==> src/rtl/pipeline_ctrl_pkg.sv <==
`default_nettype none
// ============================================================================
// Module      : pipeline_ctrl_pkg
// Description : Shared definitions for the pipeline controller: the 2-bit
//               controller state encoding, the drain length, default widths
//               and the active-cycle helper.
// Revision    : 1.0 - initial release
// ============================================================================
package pipeline_ctrl_pkg;

  localparam int ADDR_WIDTH_DEFAULT = 5;
  localparam int CNT_WIDTH_DEFAULT  = 32;

  // Cycles spent draining the back end of the pipeline after HALT.
  localparam int DRAIN_CYCLES = 3;
  localparam int DRAIN_CNT_W  = 2;

  typedef enum logic [1:0] {
    ST_RUN       = 2'd0,
    ST_STEP_WAIT = 2'd1,
    ST_DRAIN     = 2'd2,
    ST_HALTED    = 2'd3
  } state_t;

  // A cycle executes when free-running, or when single-stepping and the
  // step pulse is present.
  function automatic logic is_active(input state_t state, input logic step);
    return (state == ST_RUN) || ((state == ST_STEP_WAIT) && step);
  endfunction

endpackage
`default_nettype wire

==> src/rtl/pipeline_ctrl_if.sv <==
`default_nettype none
// ============================================================================
// Module      : pipeline_ctrl_if
// Description : Bundle between the datapath and the pipeline controller.
//               Datapath -> controller: hazard operands, branch, halt and
//               debug step controls. Controller -> datapath: PC / IF-ID load
//               enables, flushes, back-end enable, halted flag, cycle count.
//               master = datapath side, slave = controller side.
// Revision    : 1.0 - initial release
// ============================================================================
interface pipeline_ctrl_if
  import pipeline_ctrl_pkg::*;
#(
  parameter int ADDR_WIDTH = ADDR_WIDTH_DEFAULT,
  parameter int CNT_WIDTH  = CNT_WIDTH_DEFAULT
);

  logic [ADDR_WIDTH-1:0] i_id_rs;
  logic [ADDR_WIDTH-1:0] i_id_rt;
  logic                  i_id_uses_rt;
  logic [ADDR_WIDTH-1:0] i_ex_rt;
  logic                  i_ex_memread;
  logic                  i_branch_taken;
  logic                  i_halt;
  logic                  i_step_mode;
  logic                  i_step;

  logic                  o_pc_write;
  logic                  o_if_id_write;
  logic                  o_if_id_flush;
  logic                  o_id_ex_flush;
  logic                  o_pipe_enable;
  logic                  o_halted;
  logic [CNT_WIDTH-1:0]  o_cycle_count;

  modport master (
    output i_id_rs, i_id_rt, i_id_uses_rt, i_ex_rt, i_ex_memread,
    output i_branch_taken, i_halt, i_step_mode, i_step,
    input  o_pc_write, o_if_id_write, o_if_id_flush, o_id_ex_flush,
    input  o_pipe_enable, o_halted, o_cycle_count
  );

  modport slave (
    input  i_id_rs, i_id_rt, i_id_uses_rt, i_ex_rt, i_ex_memread,
    input  i_branch_taken, i_halt, i_step_mode, i_step,
    output o_pc_write, o_if_id_write, o_if_id_flush, o_id_ex_flush,
    output o_pipe_enable, o_halted, o_cycle_count
  );

endinterface
`default_nettype wire

==> src/rtl/pipeline_ctrl_hazard_detect.sv <==
`default_nettype none
// ============================================================================
// Module      : hazard_detect
// Description : Combinational load-use detector. Flags when the load in EX
//               writes a register that the instruction in ID reads.
//               Register 0 is hard-wired, so it never creates a hazard.
// Ports       : i_id_rs, i_id_rt, i_id_uses_rt - ID source operands
//               i_ex_rt, i_ex_memread          - EX load destination
//               o_load_use                      - stall request
// Revision    : 1.0 - initial release
// ============================================================================
module hazard_detect
  import pipeline_ctrl_pkg::*;
#(
  parameter int ADDR_WIDTH = ADDR_WIDTH_DEFAULT
) (
  input  wire logic [ADDR_WIDTH-1:0] i_id_rs,
  input  wire logic [ADDR_WIDTH-1:0] i_id_rt,
  input  wire logic                  i_id_uses_rt,
  input  wire logic [ADDR_WIDTH-1:0] i_ex_rt,
  input  wire logic                  i_ex_memread,
  output logic                       o_load_use
);

  logic w_rs_match;
  logic w_rt_match;

  assign w_rs_match = (i_ex_rt == i_id_rs);
  assign w_rt_match = i_id_uses_rt && (i_ex_rt == i_id_rt);
  assign o_load_use = i_ex_memread && (i_ex_rt != '0) && (w_rs_match || w_rt_match);

endmodule
`default_nettype wire

==> src/rtl/pipeline_ctrl.sv <==
`default_nettype none
// ============================================================================
// Module      : pipeline_ctrl
// Description : Pipeline controller. Resolves load-use stalls, branch
//               flushes and HALT draining, supports debug single-step, and
//               counts executed cycles.
// Ports       : i_clock - rising-edge clock
//               i_reset - asynchronous active-high reset
//               ctrl    - pipeline_ctrl_if.slave (hazard inputs, pipeline
//                         enables/flushes, halted flag, cycle count)
// Revision    : 1.0 - initial release
// ============================================================================
module pipeline_ctrl
  import pipeline_ctrl_pkg::*;
#(
  parameter int ADDR_WIDTH = ADDR_WIDTH_DEFAULT,
  parameter int CNT_WIDTH  = CNT_WIDTH_DEFAULT
) (
  input  wire logic       i_clock,
  input  wire logic       i_reset,
  pipeline_ctrl_if.slave  ctrl
);

  state_t                 r_state;
  logic [DRAIN_CNT_W-1:0] r_drain_cnt;
  logic [CNT_WIDTH-1:0]   r_cycle_count;
  logic                   r_halted;

  logic w_load_use;
  logic w_active;
  logic w_halt_accept;
  logic w_count_en;

  logic w_pc_write;
  logic w_if_id_write;
  logic w_if_id_flush;
  logic w_id_ex_flush;
  logic w_pipe_enable;

  hazard_detect #(
    .ADDR_WIDTH (ADDR_WIDTH)
  ) u_hazard_detect (
    .i_id_rs      (ctrl.i_id_rs),
    .i_id_rt      (ctrl.i_id_rt),
    .i_id_uses_rt (ctrl.i_id_uses_rt),
    .i_ex_rt      (ctrl.i_ex_rt),
    .i_ex_memread (ctrl.i_ex_memread),
    .o_load_use   (w_load_use)
  );

  assign w_active = is_active(r_state, ctrl.i_step);

  // Branch wins over everything; a load-use stall defers HALT so the halt
  // is taken on the retried cycle once the hazard has cleared.
  assign w_halt_accept = w_active && ctrl.i_halt && !ctrl.i_branch_taken && !w_load_use;

  assign w_count_en = w_active || (r_state == ST_DRAIN);

  // The enables and flushes must respond to the hazard inputs within the
  // same cycle, so they are decoded combinationally from the state. Reset
  // is folded in so the pipeline sees the reset values immediately.
  always_comb begin
    w_pc_write    = 1'b0;
    w_if_id_write = 1'b0;
    w_if_id_flush = 1'b0;
    w_id_ex_flush = 1'b0;
    w_pipe_enable = 1'b0;
    if (i_reset) begin
      w_if_id_flush = 1'b1;
      w_id_ex_flush = 1'b1;
    end else begin
      unique case (r_state)
        ST_RUN, ST_STEP_WAIT: begin
          // Idle STEP_WAIT leaves everything at zero: pipeline frozen.
          if (w_active) begin
            w_pc_write    = 1'b1;
            w_if_id_write = 1'b1;
            w_pipe_enable = 1'b1;
            if (ctrl.i_branch_taken) begin
              w_if_id_flush = 1'b1;
              w_id_ex_flush = 1'b1;
            end else if (w_load_use || w_halt_accept) begin
              // Hold PC and IF/ID, inject a bubble into ID/EX.
              w_pc_write    = 1'b0;
              w_if_id_write = 1'b0;
              w_id_ex_flush = 1'b1;
            end
          end
        end
        ST_DRAIN: begin
          // Front end frozen on bubbles while older instructions retire.
          w_pipe_enable = 1'b1;
          w_id_ex_flush = 1'b1;
        end
        ST_HALTED: begin
        end
        default: begin
        end
      endcase
    end
  end

  always_ff @(posedge i_clock or posedge i_reset) begin
    if (i_reset) begin
      r_state       <= ST_RUN;
      r_drain_cnt   <= '0;
      r_cycle_count <= '0;
      r_halted      <= 1'b0;
    end else begin
      if (w_count_en) begin
        r_cycle_count <= r_cycle_count + 1'b1;
      end
      unique case (r_state)
        ST_RUN: begin
          if (w_halt_accept) begin
            r_state     <= ST_DRAIN;
            r_drain_cnt <= '0;
          end else if (ctrl.i_step_mode) begin
            r_state <= ST_STEP_WAIT;
          end
        end
        ST_STEP_WAIT: begin
          if (w_halt_accept) begin
            r_state     <= ST_DRAIN;
            r_drain_cnt <= '0;
          end else if (!ctrl.i_step_mode) begin
            r_state <= ST_RUN;
          end
        end
        ST_DRAIN: begin
          r_drain_cnt <= r_drain_cnt + 1'b1;
          if (r_drain_cnt == DRAIN_CNT_W'(DRAIN_CYCLES - 1)) begin
            r_state  <= ST_HALTED;
            r_halted <= 1'b1;
          end
        end
        ST_HALTED: begin
          r_state <= ST_HALTED;
        end
        default: begin
          r_state <= ST_RUN;
        end
      endcase
    end
  end

  assign ctrl.o_pc_write    = w_pc_write;
  assign ctrl.o_if_id_write = w_if_id_write;
  assign ctrl.o_if_id_flush = w_if_id_flush;
  assign ctrl.o_id_ex_flush = w_id_ex_flush;
  assign ctrl.o_pipe_enable = w_pipe_enable;
  assign ctrl.o_halted      = r_halted;
  assign ctrl.o_cycle_count = r_cycle_count;

endmodule
`default_nettype wire

==> src/flat_wrapper.sv <==
// flat-port wrapper written by rule: the top's interface ports become plain ports
module pipeline_ctrl_flat import pipeline_ctrl_pkg::*;
#(
  parameter int ADDR_WIDTH = ADDR_WIDTH_DEFAULT,
  parameter int CNT_WIDTH  = CNT_WIDTH_DEFAULT
)
  (i_clock, i_reset, ctrl_i_id_rs, ctrl_i_id_rt, ctrl_i_id_uses_rt, ctrl_i_ex_rt, ctrl_i_ex_memread, ctrl_i_branch_taken, ctrl_i_halt, ctrl_i_step_mode, ctrl_i_step, ctrl_o_pc_write, ctrl_o_if_id_write, ctrl_o_if_id_flush, ctrl_o_id_ex_flush, ctrl_o_pipe_enable, ctrl_o_halted, ctrl_o_cycle_count);
  pipeline_ctrl_if #(.ADDR_WIDTH(ADDR_WIDTH), .CNT_WIDTH(CNT_WIDTH)) ctrl_i ();
  input  wire logic i_clock;
  input  wire logic i_reset;
  input wire logic [$bits(ctrl_i.i_id_rs)-1:0] ctrl_i_id_rs;
  input wire logic [$bits(ctrl_i.i_id_rt)-1:0] ctrl_i_id_rt;
  input wire logic [$bits(ctrl_i.i_id_uses_rt)-1:0] ctrl_i_id_uses_rt;
  input wire logic [$bits(ctrl_i.i_ex_rt)-1:0] ctrl_i_ex_rt;
  input wire logic [$bits(ctrl_i.i_ex_memread)-1:0] ctrl_i_ex_memread;
  input wire logic [$bits(ctrl_i.i_branch_taken)-1:0] ctrl_i_branch_taken;
  input wire logic [$bits(ctrl_i.i_halt)-1:0] ctrl_i_halt;
  input wire logic [$bits(ctrl_i.i_step_mode)-1:0] ctrl_i_step_mode;
  input wire logic [$bits(ctrl_i.i_step)-1:0] ctrl_i_step;
  output wire logic [$bits(ctrl_i.o_pc_write)-1:0] ctrl_o_pc_write;
  output wire logic [$bits(ctrl_i.o_if_id_write)-1:0] ctrl_o_if_id_write;
  output wire logic [$bits(ctrl_i.o_if_id_flush)-1:0] ctrl_o_if_id_flush;
  output wire logic [$bits(ctrl_i.o_id_ex_flush)-1:0] ctrl_o_id_ex_flush;
  output wire logic [$bits(ctrl_i.o_pipe_enable)-1:0] ctrl_o_pipe_enable;
  output wire logic [$bits(ctrl_i.o_halted)-1:0] ctrl_o_halted;
  output wire logic [$bits(ctrl_i.o_cycle_count)-1:0] ctrl_o_cycle_count;
  assign ctrl_i.i_id_rs = ctrl_i_id_rs;
  assign ctrl_i.i_id_rt = ctrl_i_id_rt;
  assign ctrl_i.i_id_uses_rt = ctrl_i_id_uses_rt;
  assign ctrl_i.i_ex_rt = ctrl_i_ex_rt;
  assign ctrl_i.i_ex_memread = ctrl_i_ex_memread;
  assign ctrl_i.i_branch_taken = ctrl_i_branch_taken;
  assign ctrl_i.i_halt = ctrl_i_halt;
  assign ctrl_i.i_step_mode = ctrl_i_step_mode;
  assign ctrl_i.i_step = ctrl_i_step;
  assign ctrl_o_pc_write = ctrl_i.o_pc_write;
  assign ctrl_o_if_id_write = ctrl_i.o_if_id_write;
  assign ctrl_o_if_id_flush = ctrl_i.o_if_id_flush;
  assign ctrl_o_id_ex_flush = ctrl_i.o_id_ex_flush;
  assign ctrl_o_pipe_enable = ctrl_i.o_pipe_enable;
  assign ctrl_o_halted = ctrl_i.o_halted;
  assign ctrl_o_cycle_count = ctrl_i.o_cycle_count;
  pipeline_ctrl #(.ADDR_WIDTH(ADDR_WIDTH), .CNT_WIDTH(CNT_WIDTH)) u_core (.i_clock(i_clock), .i_reset(i_reset), .ctrl(ctrl_i));
endmodule
==> config.mk <==
export PLATFORM = asap7
export DESIGN_NAME = pipeline_ctrl_flat
export DESIGN_NICKNAME = d
export VERILOG_FILES = /design/src/rtl/pipeline_ctrl_pkg.sv /design/src/rtl/pipeline_ctrl_if.sv /design/src/rtl/pipeline_ctrl_hazard_detect.sv /design/src/rtl/pipeline_ctrl.sv /design/src/flat_wrapper.sv
export SDC_FILE = /design/constraint.sdc
export NUM_CORES = 1
export LEC_CHECK = 0
export BUFFER_PORTS_ARGS = -buffer_cell BUFx2_ASAP7_75t_R
export CORE_MARGIN = 2
export CORE_UTILIZATION = 49
export CORNER = TC
export CTS_CLUSTER_DIAMETER = 15
export DETAILED_ROUTE_END_ITERATION = 16
export GPL_ROUTABILITY_DRIVEN = 1
export GPL_TIMING_DRIVEN = 0
export PLACE_DENSITY = 0.78
export SETUP_SLACK_MARGIN = 2.0
export SKIP_CTS_REPAIR_TIMING = 1
export SYNTH_ARGS = -nofsm -noshare
export SYNTH_HDL_FRONTEND = slang
export SYNTH_SLANG_ARGS = --single-unit
export TNS_END_PERCENT = 5
==> constraint.sdc <==
# times in ps, capacitances in fF
create_clock -name i_clock -period 290 [get_ports i_clock]
set_input_delay 14.5 -clock i_clock [delete_from_list [all_inputs] [get_ports i_clock]]
set_output_delay 14.5 -clock i_clock [all_outputs]
set_load 1 [all_outputs]
==> out/metrics.csv, run 1 <==
metric;value;unit
route.m3.wl;316;um
post-route-util;70.23;%
synth_top_area_share;44.87;%
cp_data_required_time;328;ps
ys_warn_count;1;
busiest_layer;M3;
syn-instance-count;208;
drive_above_1_share;43.88;%
grt_use_m3;10.39;%
period_minus_slack;290.0;ps
grt_setup_unrepaired;true;
async_flop_share;100.0;%
viasPerCell;5.916;
p_total;0.2091;mW
die_y;11.99;um
whs;5.266;ps
maxCapViolations;0;
cts.sinks;37;
place_area;39.25;um2
die_w;11.99;um
synth_top_area_cell;DFFASRHQNx1;
slew_headroom;74.07;%
post-place-ws;-15.90;ps
synth_cell_types;29;
fin_crit_sh;100.0;%
status;complete, but fails checks;
crit_type;reg2reg;
r2r-start;u_core.ctrl.o_cycle_count[14];
synth_ff_type;DFFASRHQNx1;
grt_overflow_total;0;
design_area;41.86;um2
place.gp.congestion;0.5698;
fin_cells;391;
detailed_place_hpwl;503.6;um
ir_worst_vdd;0.001814;V
syn_to_final_growth;33.91;%
fmax;3448;MHz
grt_max_degree;18;
wl;627;um
drtIter0Drc;63;
synth_area_leaders;DFFASRHQNx1 45%, XNOR2x2 15%, INVx1 5.5%;
layout_setup_ws;-0.04649;ps
hold_path.class;in2reg;
clk_pin_slew;36;ps
die-area;143.7;um2
place_inst;362;
cts_buffers;5;
reg2regPathDepth;5;
endpoint_kind;register;
slew_viol_final;0;
postSynthAreaPerCell;0.1503;um2
io_buffers;60;
clock_latency;53;ps
whs_endpoint;u_core.r_state[1];
min-delay-start;ctrl_i_halt;
critPathLaunchType;register;
grt_pass1_wl;1000;um
m4WireLength;64;um
num_vias;2313;
ys_seq_area_share;44.87;%
cts_buffer_depth;2;
p_leak;37.73;nW
setup_violations;1;
rows;28;
finalHoldViolCount;0;
wl_m2;212;um
routedWlPerCell;1.604;um
clock-root-buffer;BUFx2;
cts_tree;done;
synth_area;31.26;um2
rrSetupSlack;-0.05;ps
diodes;0;
grt_pass1_vias;2139;
r2r-end;u_core.ctrl.o_cycle_count[24];
violations;setup timing;
synth_seq_cells;37;
setup_tns;-0.04649;ps
grt_use_total;5.145;%
final.fill_count;344;
m4_usage;2.644;%
power_density;4995;nW/um2
worstSetupStartpoint;u_core.ctrl.o_cycle_count[14];
cp_max_fo;9;
worstPathArrival;328;ps
drc;0;
fin_worst_skew;5.956;ps
drtAntennaViolNets;0;
htree_num_levels;2;
fin_nets;357;
tightest_slew;82.99;ps
start_util;52.45;%
min_path_cells;4;
use_m2;10.12;%
yosysMostFrequentCell;INVx1;
dr.pass1.iters;4;
core;59.60;um2
ios;61;
synthTopCellsByCount;39 x INVx1, 37 x DFFASRHQNx1, 30 x XNOR2x2;
## registers in the layout, summed over array words and instances (netlist names)
name / flops
u_core.ctrl.o_cycle_count: 32
u_core.ctrl.o_halted: 1
u_core.r_drain_cnt: 2
u_core.r_state: 2
## placed cells by master, fill, tap and decap left out, types with 3 or more instances in the layout
master,instances
OR3x1,16
XNOR2x2,30
AND2x2,9
XNOR2x1,6
INVx1,39
DFFASRHQNx1,37
AND3x1,3
NAND2x1,3
OAI21x1,6
TIEHIx1,37
AOI21x1,6
OR5x1,4
BUFx6f,3
BUFx2,71
OR2x2,4
OR4x1,16
NOR2x1,4
BUFx3,19
AO21x1,4
## where the power goes
group	total [mW]	switching (mW)	internal [mW]
combinational	0.0274	0.0136	0.0137
sequential	0.0980	0	0.0980
clock	0.0837	0.0498	0.0338
## routing by layer
layer | share of wire (%) | vias to the layer above
M1 | - | 892
M2 | 34 | 1238
M3 | 50 | 143
M4 | 10 | 40
M5 | 5.4 | 0
M6 | 0 | 0
M7 | 0 | -
## critical path: stages (launching register included)
cell and delay (ps):
DFFASRHQNx1 72, OR5x2 66, OR5x1 52, BUFx6f 24
OR3x1 30, XNOR2x2 29
## worst max-delay path by stage
stage / to / slack, ps / cells after the start
finish: u_core.ctrl.o_cycle_count[24] / -0.05 / 5
CTS: u_core.ctrl.o_cycle_count[30] / -22 / 5
global placement: ctrl_o_id_ex_flush / -52 / 6
floorplan: u_core.ctrl.o_cycle_count[25] / -5 / 5
detailed placement: u_core.ctrl.o_cycle_count[25] / -16 / 5
global route: u_core.ctrl.o_cycle_count[22] / -5 / 5
## cells by family after synthesis
kind of cell / share of synthesized area (%)
simple gates: 18.70
buf+inv: 7.229
xor+xnor: 19.26
flops: 44.87
compound gates: 9.795
other cells: 0.1399
## final cells by class
type | instances | area (um2) | area share [%]
Buffer | 6 | 0.6853 | 1.637
Timing Repair Buffer | 83 | 6.561 | 15.67
Tap cell | 56 | 1.633 | 3.901
Inverter | 39 | 1.706 | 4.075
Tie cell | 37 | 1.618 | 3.866
Sequential cell | 37 | 14.03 | 33.51
Clock buffer | 7 | 0.6124 | 1.463
Multi-Input combinational cell | 125 | 14.94 | 35.70
Clock inverter | 1 | 0.07290 | 0.1742
Note: power is estimated with default switching activity, not from simulation.
==> run 2, diff against run 1 <==
==> constraint.sdc (replaced) <==
# times in ps, capacitances in fF
create_clock -name i_clock -period 290 [get_ports i_clock]
set_input_delay 58 -clock i_clock [delete_from_list [all_inputs] [get_ports i_clock]]
set_output_delay 58 -clock i_clock [all_outputs]
set_load 1 [all_outputs]
==> run 2 against run 1 <==
Against the previous run:
- the flow still finishes with violations (setup timing)
- flip-flop and latch count unchanged
- clock-buffer cell count is the same
- total power is 1.9% lower
- clock power decreased by 2%
- largest cell class unchanged
==> out/metrics.csv, run 2 (synthesized netlist as in run 1, its figures left out) <==
metric;value;unit;change
htree_num_levels;2;;unchanged
fin_crit_sh;110.7;%;was 100.0%
design_area;40.11;um2;was 41.86 um2
wl;611;um;was 627 um
die_y;11.99;um;unchanged
dr.pass1.iters;2;;was 4
drive_above_1_share;40.63;%;was 43.88%
critPathLaunchType;register;;unchanged
slowest_stage;DFFASRHQNx1;;unchanged
drtAntennaViolNets;0;;unchanged
layout_setup_ws;-30.99;ps;was -0.04649 ps
place_area;38.86;um2;was 39.25 um2
grt_use_total;5.117;%;was 5.145%
die_w;11.99;um;unchanged
ios;61;;unchanged
whs;30.06;ps;was 5.266 ps
grt_overflow_total;0;;unchanged
final_cell_mix;65 x BUFx2, 38 x INVx1, 37 x DFFASRHQNx1, 37 x TIEHIx1, 30 x XNOR2x2;;was 71 x BUFx2, 39 x INVx1, 37 x DFFASRHQNx1, 37 x TIEHIx1, 30 x XNOR2x2
slew_headroom;64.09;%;was 74.07%
p_leak;34.55;nW;was 37.73 nW
cts.sinks;37;;unchanged
layout_commonest_cell;BUFx2;;unchanged
drtIter0Drc;55;;was 63
fin_worst_skew;5.130;ps;was 5.956 ps
m4WireLength;62;um;was 64 um
fin_cells;371;;was 391
drc;0;;unchanged
start_util;52.45;%;unchanged
hold_path.class;in2async;;was in2reg
violations;setup timing;;unchanged
fmax;3115;MHz;was 3448 MHz
worstPathCellList;BUFx6f, OA21x2, OA211x2, OA31x2, BUFx3, BUFx6f;;was OR5x2, OR5x1, BUFx6f, OR3x1, XNOR2x2
power_density;5114;nW/um2;was 4995 nW/um2
status;complete, but fails checks;;unchanged
diodes;0;;unchanged
routedWlPerCell;1.647;um;was 1.604 um
slew_viol_final;0;;unchanged
grt_max_degree;41;;was 18
grt_pass1_wl;985;um;was 1000 um
finalHoldViolCount;0;;unchanged
cts_buffer_depth;2;;unchanged
grt_pass1_vias;2117;;was 2139
wl_m2;209;um;was 212 um
detailed_place_hpwl;500.9;um;was 503.6 um
core;59.60;um2;unchanged
route.m3.wl;306;um;was 316 um
clock-root-buffer;BUFx2;;unchanged
ir_worst_vdd;0.002223;V;was 0.001814 V
place.gp.congestion;0.5690;;was 0.5698
die-area;143.7;um2;unchanged
period_minus_slack;321.0;ps;was 290.0 ps
tightest_slew;114.9;ps;was 82.99 ps
endpoint_kind;output pin;;was register
cts_buffers;5;;unchanged
crit_type;reg2out;;was reg2reg
crit_top_cell;BUFx6f;;
clk_pin_slew;33;ps;was 36 ps
maxCapViolations;0;;unchanged
largest_reg_flops;32;;unchanged
post-route-util;67.29;%;was 70.23%
clock_latency;52;ps;was 53 ps
io_buffers;60;;unchanged
grt_setup_unrepaired;true;;unchanged
setup_violations;18;;was 1
viasPerCell;5.881;;was 5.916
place_inst;360;;was 362
syn_to_final_growth;28.31;%;was 33.91%
rows;28;;unchanged
cp_max_fo;4;;was 9
worstPathArrival;263;ps;was 328 ps
fin_nets;337;;was 357
max_stage_delay;65;ps;was 72 ps
num_vias;2182;;was 2313
cts_tree;done;;unchanged
setup_tns;-281.8;ps;was -0.04649 ps
cp_data_required_time;232;ps;was 328 ps
==> run 2: changes by cell type in the layout (fill, tap and decap cells not counted), sizes merged <==
cell  delta
BUF     -20
==> run 2: final timing paths <==
path,start,endpoint,slack (ps),cells after the start
setup reg to reg,u_core.ctrl.o_cycle_count[12],u_core.ctrl.o_cycle_count[30],-23,5
max in group asynchronous,i_reset,u_core.ctrl.o_halted,227,2
hold / removal,i_reset,u_core.ctrl.o_cycle_count[2],30,2
hold reg to reg,u_core.ctrl.o_halted,u_core.ctrl.o_halted,54,1
min in group i_clock,ctrl_i_ex_memread,u_core.r_state[0],41,3
setup / recovery,u_core.r_state[0],ctrl_o_pc_write,-31,6
==> run 2: worst max-delay path: cells and delay by family, from the launching register on <==
kind / cells / cell delay (ps)
AOI/OAI and AO/OA: 3 / 90
buffers and inverters: 3 / 58
DFF: 1 / 65
==> run 2: final cells by class <==
| class | count | area, um2 |
|---|---|---|
| clock buffers | 7 | 0.6124 |
| inverters | 39 | 1.735 |
| multi-input cells | 125 | 14.94 |
| repair buffers | 63 | 4.709 |
| clock inverters | 1 | 0.07290 |
| well taps | 56 | 1.633 |
| plain buffers | 6 | 0.7582 |
| tie cells | 37 | 1.618 |
| flip-flops and latches | 37 | 14.03 |
| fillers | 340 | 19.49 |
==> run 2: per-layer routing <==
layer	track usage (%)	up-vias	part of all wire, %
M7	0	-	0
M6	0	0	0
M5	1.910	0	5.6
M4	2.860	43	10
M3	10.69	130	50
M2	9.448	1158	34
M1	-	851	-
==> run 2: through the flow <==
| step | setup slack [ps] | power, mW |
|---|---|---|
| after floorplan | -5.199 | 0.1175 |
| after global placement | -53.33 | 0.1261 |
| after detailed placement | -53.21 | 0.1264 |
| after CTS | -52.88 | 0.2065 |
| after global routing | -39.97 | 0.2121 |
| final | -30.99 | 0.2051 |
==> run 2: power breakdown <==
part	leakage, nW	internal (mW)	switching, mW
clock	0.725	0.0338	0.0485
combinational	27.7	0.0116	0.0131
sequential	6.13	0.0981	0
total	34.5	0.144	0.0615
==> run 3, diff against run 2 <==
- ABC_AREA: unset -> 1
- CORE_UTILIZATION: 49 -> 50
==> run 3 against run 2 <==
Against the previous run:
- the run still ends with setup timing unresolved
- final area grew 14%
- area after synthesis grew 18%
- first-iteration DRC count grew 1.8%
- final cell count grew 18%
- sequential share of layout area shrank 4.4 points
- flip-flop and latch count is the same
- combinational power grew 2%
- clock skew shrank 0.75 ps
- clock power shrank 8.7%
==> out/metrics.csv, run 3 <==
metric;value;unit;change
p_total;0.2074;mW;was 0.2051 mW
clk_pin_slew;33;ps;about the same
die-area;158.1;um2;was 143.7 um2
fin_worst_skew;4.379;ps;was 5.130 ps
synth_seq_cells;37;;unchanged
cts_buffer_depth;2;;unchanged
drc;0;;unchanged
setup_violations;7;;was 18
cts.sinks;37;;unchanged
synth_compound_area_share;7.341;%;was 9.795%
clock-root-buffer;BUFx2;;unchanged
die_w;12.57;um;was 11.99 um
final_cell_mix;65 x BUFx2, 49 x INVx1, 38 x NOR2x1;;was 65 x BUFx2, 38 x INVx1, 37 x DFFASRHQNx1, 37 x TIEHIx1, 30 x XNOR2x2
layout_setup_ws;-45.05;ps;was -30.99 ps
power_density;4517;nW/um2;was 5114 nW/um2
grt_pass1_wl;1150;um;was 985 um
synth_comb_area_leader;simple AND/OR/NAND/NOR gates;;was XOR/XNOR gates
status;complete, but fails checks;;unchanged
post-route-util;64.70;%;was 67.29%
min-delay-start;ctrl_i_step_mode;;
place_area;44.51;um2;was 38.86 um2
m4WireLength;72;um;was 62 um
synth_area_leaders;DFFASRHQNx1 38%, XOR2x2 12%, NOR2x1 9.3%;;was DFFASRHQNx1 45%, XNOR2x2 15%, INVx1 5.5%
synth_area;36.74;um2;was 31.26 um2
postSynthAreaPerCell;0.1392;um2;was 0.1503 um2
rows;31;;was 28
drtIter0Drc;56;;was 55
crit_type;reg2out;;unchanged
worstPathArrival;277;ps;was 263 ps
layout_commonest_cell;BUFx2;;unchanged
drive_above_1_share;36.27;%;was 40.63%
critPathLaunchType;register;;unchanged
swShare;29.57;%;was 30.01%
htree_num_levels;2;;unchanged
p_sw;0.06132;mW;was 0.06155 mW
slew_viol_final;0;;unchanged
min_path_cells;3;;
hold_path.class;in2reg;;was in2async
synthTopCellsByCount;50 x INVx1, 39 x NOR2x1, 37 x DFFASRHQNx1;;was 39 x INVx1, 37 x DFFASRHQNx1, 30 x XNOR2x2
routedWlPerCell;1.574;um;was 1.647 um
syn_to_final_growth;24.96;%;was 28.31%
fin_nets;397;;was 337
syn-instance-count;264;;was 208
diodes;0;;unchanged
num_vias;2465;;was 2182
multi_input_area;20.05;um2;was 14.94 um2
synthAdderAreaFrac;0;%;unchanged
synthSimpleGateAreaFrac;31.63;%;was 18.70%
drtAntennaViolNets;0;;unchanged
dr.pass1.iters;2;;unchanged
clock_latency;52;ps;about the same
fmax;2985;MHz;was 3115 MHz
seqCellArea;14.03;um2;unchanged
synth_cell_types;32;;was 29
ir_worst_vdd;0.001517;V;was 0.002223 V
endpoint_kind;output pin;;unchanged
ys_seq_area_share;38.17;%;was 44.87%
io_buffers;60;;unchanged
reg2regPathDepth;8;;was 5
maxCapViolations;0;;unchanged
ios;61;;unchanged
cts_tree;done;;unchanged
place.gp.congestion;0.5494;;was 0.5690
die_y;12.57;um;was 11.99 um
rrSetupSlack;-13;ps;was -23 ps
grt_setup_unrepaired;true;;unchanged
grt_use_total;5.488;%;was 5.117%
slew_headroom;48.90;%;was 64.09%
cp_max_fo;5;;was 4
violations;setup timing;;unchanged
route.m3.wl;327;um;was 306 um
detailed_place_hpwl;574.7;um;was 500.9 um
grt_pass1_vias;2384;;was 2117
largest_reg_flops;32;;unchanged
p_leak;38.22;nW;was 34.55 nW
post-place-ws;-37.99;ps;was -53.21 ps
design_area;45.91;um2;was 40.11 um2
seqPwrFrac;51.7;%;was 47.8%
period_minus_slack;335.0;ps;was 321.0 ps
start_util;51.78;%;was 52.45%
synth_top_area_cell;DFFASRHQNx1;;unchanged
clockPowerShare;36.2;%;was 40.1%
p_int;0.1460;mW;was 0.1435 mW
cp_data_required_time;232;ps;about the same
synthXorXnorAreaFrac;15.36;%;was 19.26%
synth_top_area_share;38.17;%;was 44.87%
grt_overflow_total;0;;unchanged
wl_m2;250;um;was 209 um
yosysMostFrequentCell;INVx1;;unchanged
synth_ff_type;DFFASRHQNx1;;unchanged
fin_crit_sh;115.5;%;was 110.7%
ys_warn_count;1;;unchanged
r2r-start;u_core.r_state[1];;was u_core.ctrl.o_cycle_count[12]
whs_endpoint;u_core.r_state[0];;
viasPerCell;5.641;;was 5.881
cts_buffers;5;;unchanged
tightest_slew;163.5;ps;was 114.9 ps
r2r-end;u_core.ctrl.o_cycle_count[28];;was u_core.ctrl.o_cycle_count[30]
power_frac_comb;12.1;%;about the same
async_flop_share;100.0;%;unchanged
core;70.96;um2;was 59.60 um2
final.fill_count;383;;was 340
wl;688;um;was 611 um
grt_max_degree;39;;was 41
finalHoldViolCount;0;;unchanged
run 3: changes by cell type after synthesis, moves of 11 or more:
cell	delta
NAND2x1	+20
XOR2x2	+26
XNOR2x2	-24
OR4x1	-15
INVx1	+11
NOR2x1	+35
OR3x1	-14
run 3: final cells by class:
class,count,area share (%)
multi-input combinational,170,43.66
sequential,37,30.55
timing repair buffer,67,11.08
inverter,53,5.272
tap,62,3.938
tie,37,3.525
clock buffer,8,1.270
buffer,3,0.6986
run 3: how the worst max path moves through the flow:
stage | from | end | depth (start not counted)
finish | u_core.r_state[1] | ctrl_o_pc_write | 8
global placement | ctrl_i_ex_rt[0] | ctrl_o_pc_write | 10
global route | u_core.r_state[1] | ctrl_o_pc_write | 8
detailed placement | ctrl_i_ex_rt[0] | ctrl_o_pc_write | 10
CTS | u_core.r_state[1] | ctrl_o_pc_write | 8
floorplan | ctrl_i_ex_rt[3] | ctrl_o_pc_write | 8
run 3: metal layers:
layer / vias up / part of all wire [%] / global-route usage [%]
M7: - / 0 / 0
M6: 0 / 0 / 0
M5: 0 / 5.5 / 2.186
M4: 35 / 10 / 3.163
M3: 118 / 48 / 10.54
M2: 1330 / 36 / 11.02
M1: 982 / - / -
run 3: worst max-delay path: stages, from the launching register on:
cell and delay, ps:
DFFASRHQNx1 64, BUFx6f 21, OA21x2 23, AND3x1 30, NOR2x1 18, NOR2x1 16
NOR2x1 14, BUFx3 22, BUFx6f 16
run 3: power by group through the flow:
| stage | clock (mW) | combinational [mW] | sequential [mW] |
|---|---|---|---|
| after floorplan | 0 | 0.0162 | 0.111 |
| after global placement | 0 | 0.0244 | 0.111 |
| after detailed placement | 0 | 0.0246 | 0.111 |
| after CTS | 0.0771 | 0.0247 | 0.107 |
| after global routing | 0.0814 | 0.0266 | 0.107 |
| final | 0.0751 | 0.0251 | 0.107 |
run 3: logic make-up after synthesis:
family	count (synthesis)
AND/OR/NAND/NOR	111
buffers and inverters	56
flip-flops	37
XOR/XNOR	35
AO/OA/AOI/OAI	24
other	1
run 3: metrics by stage:
stage | TNS (ps) | std cells | hold slack, ps
6_report | -143.6 | 437 | 25.82
4_1_cts | -126.9 | 430 | 24.50
3_3_place_gp | -59.18 | 422 | 61.21
5_1_grt | -218.6 | 437 | 23.89
2_1_floorplan | 0 | 300 | 59.35
3_5_place_dp | -61.28 | 422 | 62.52
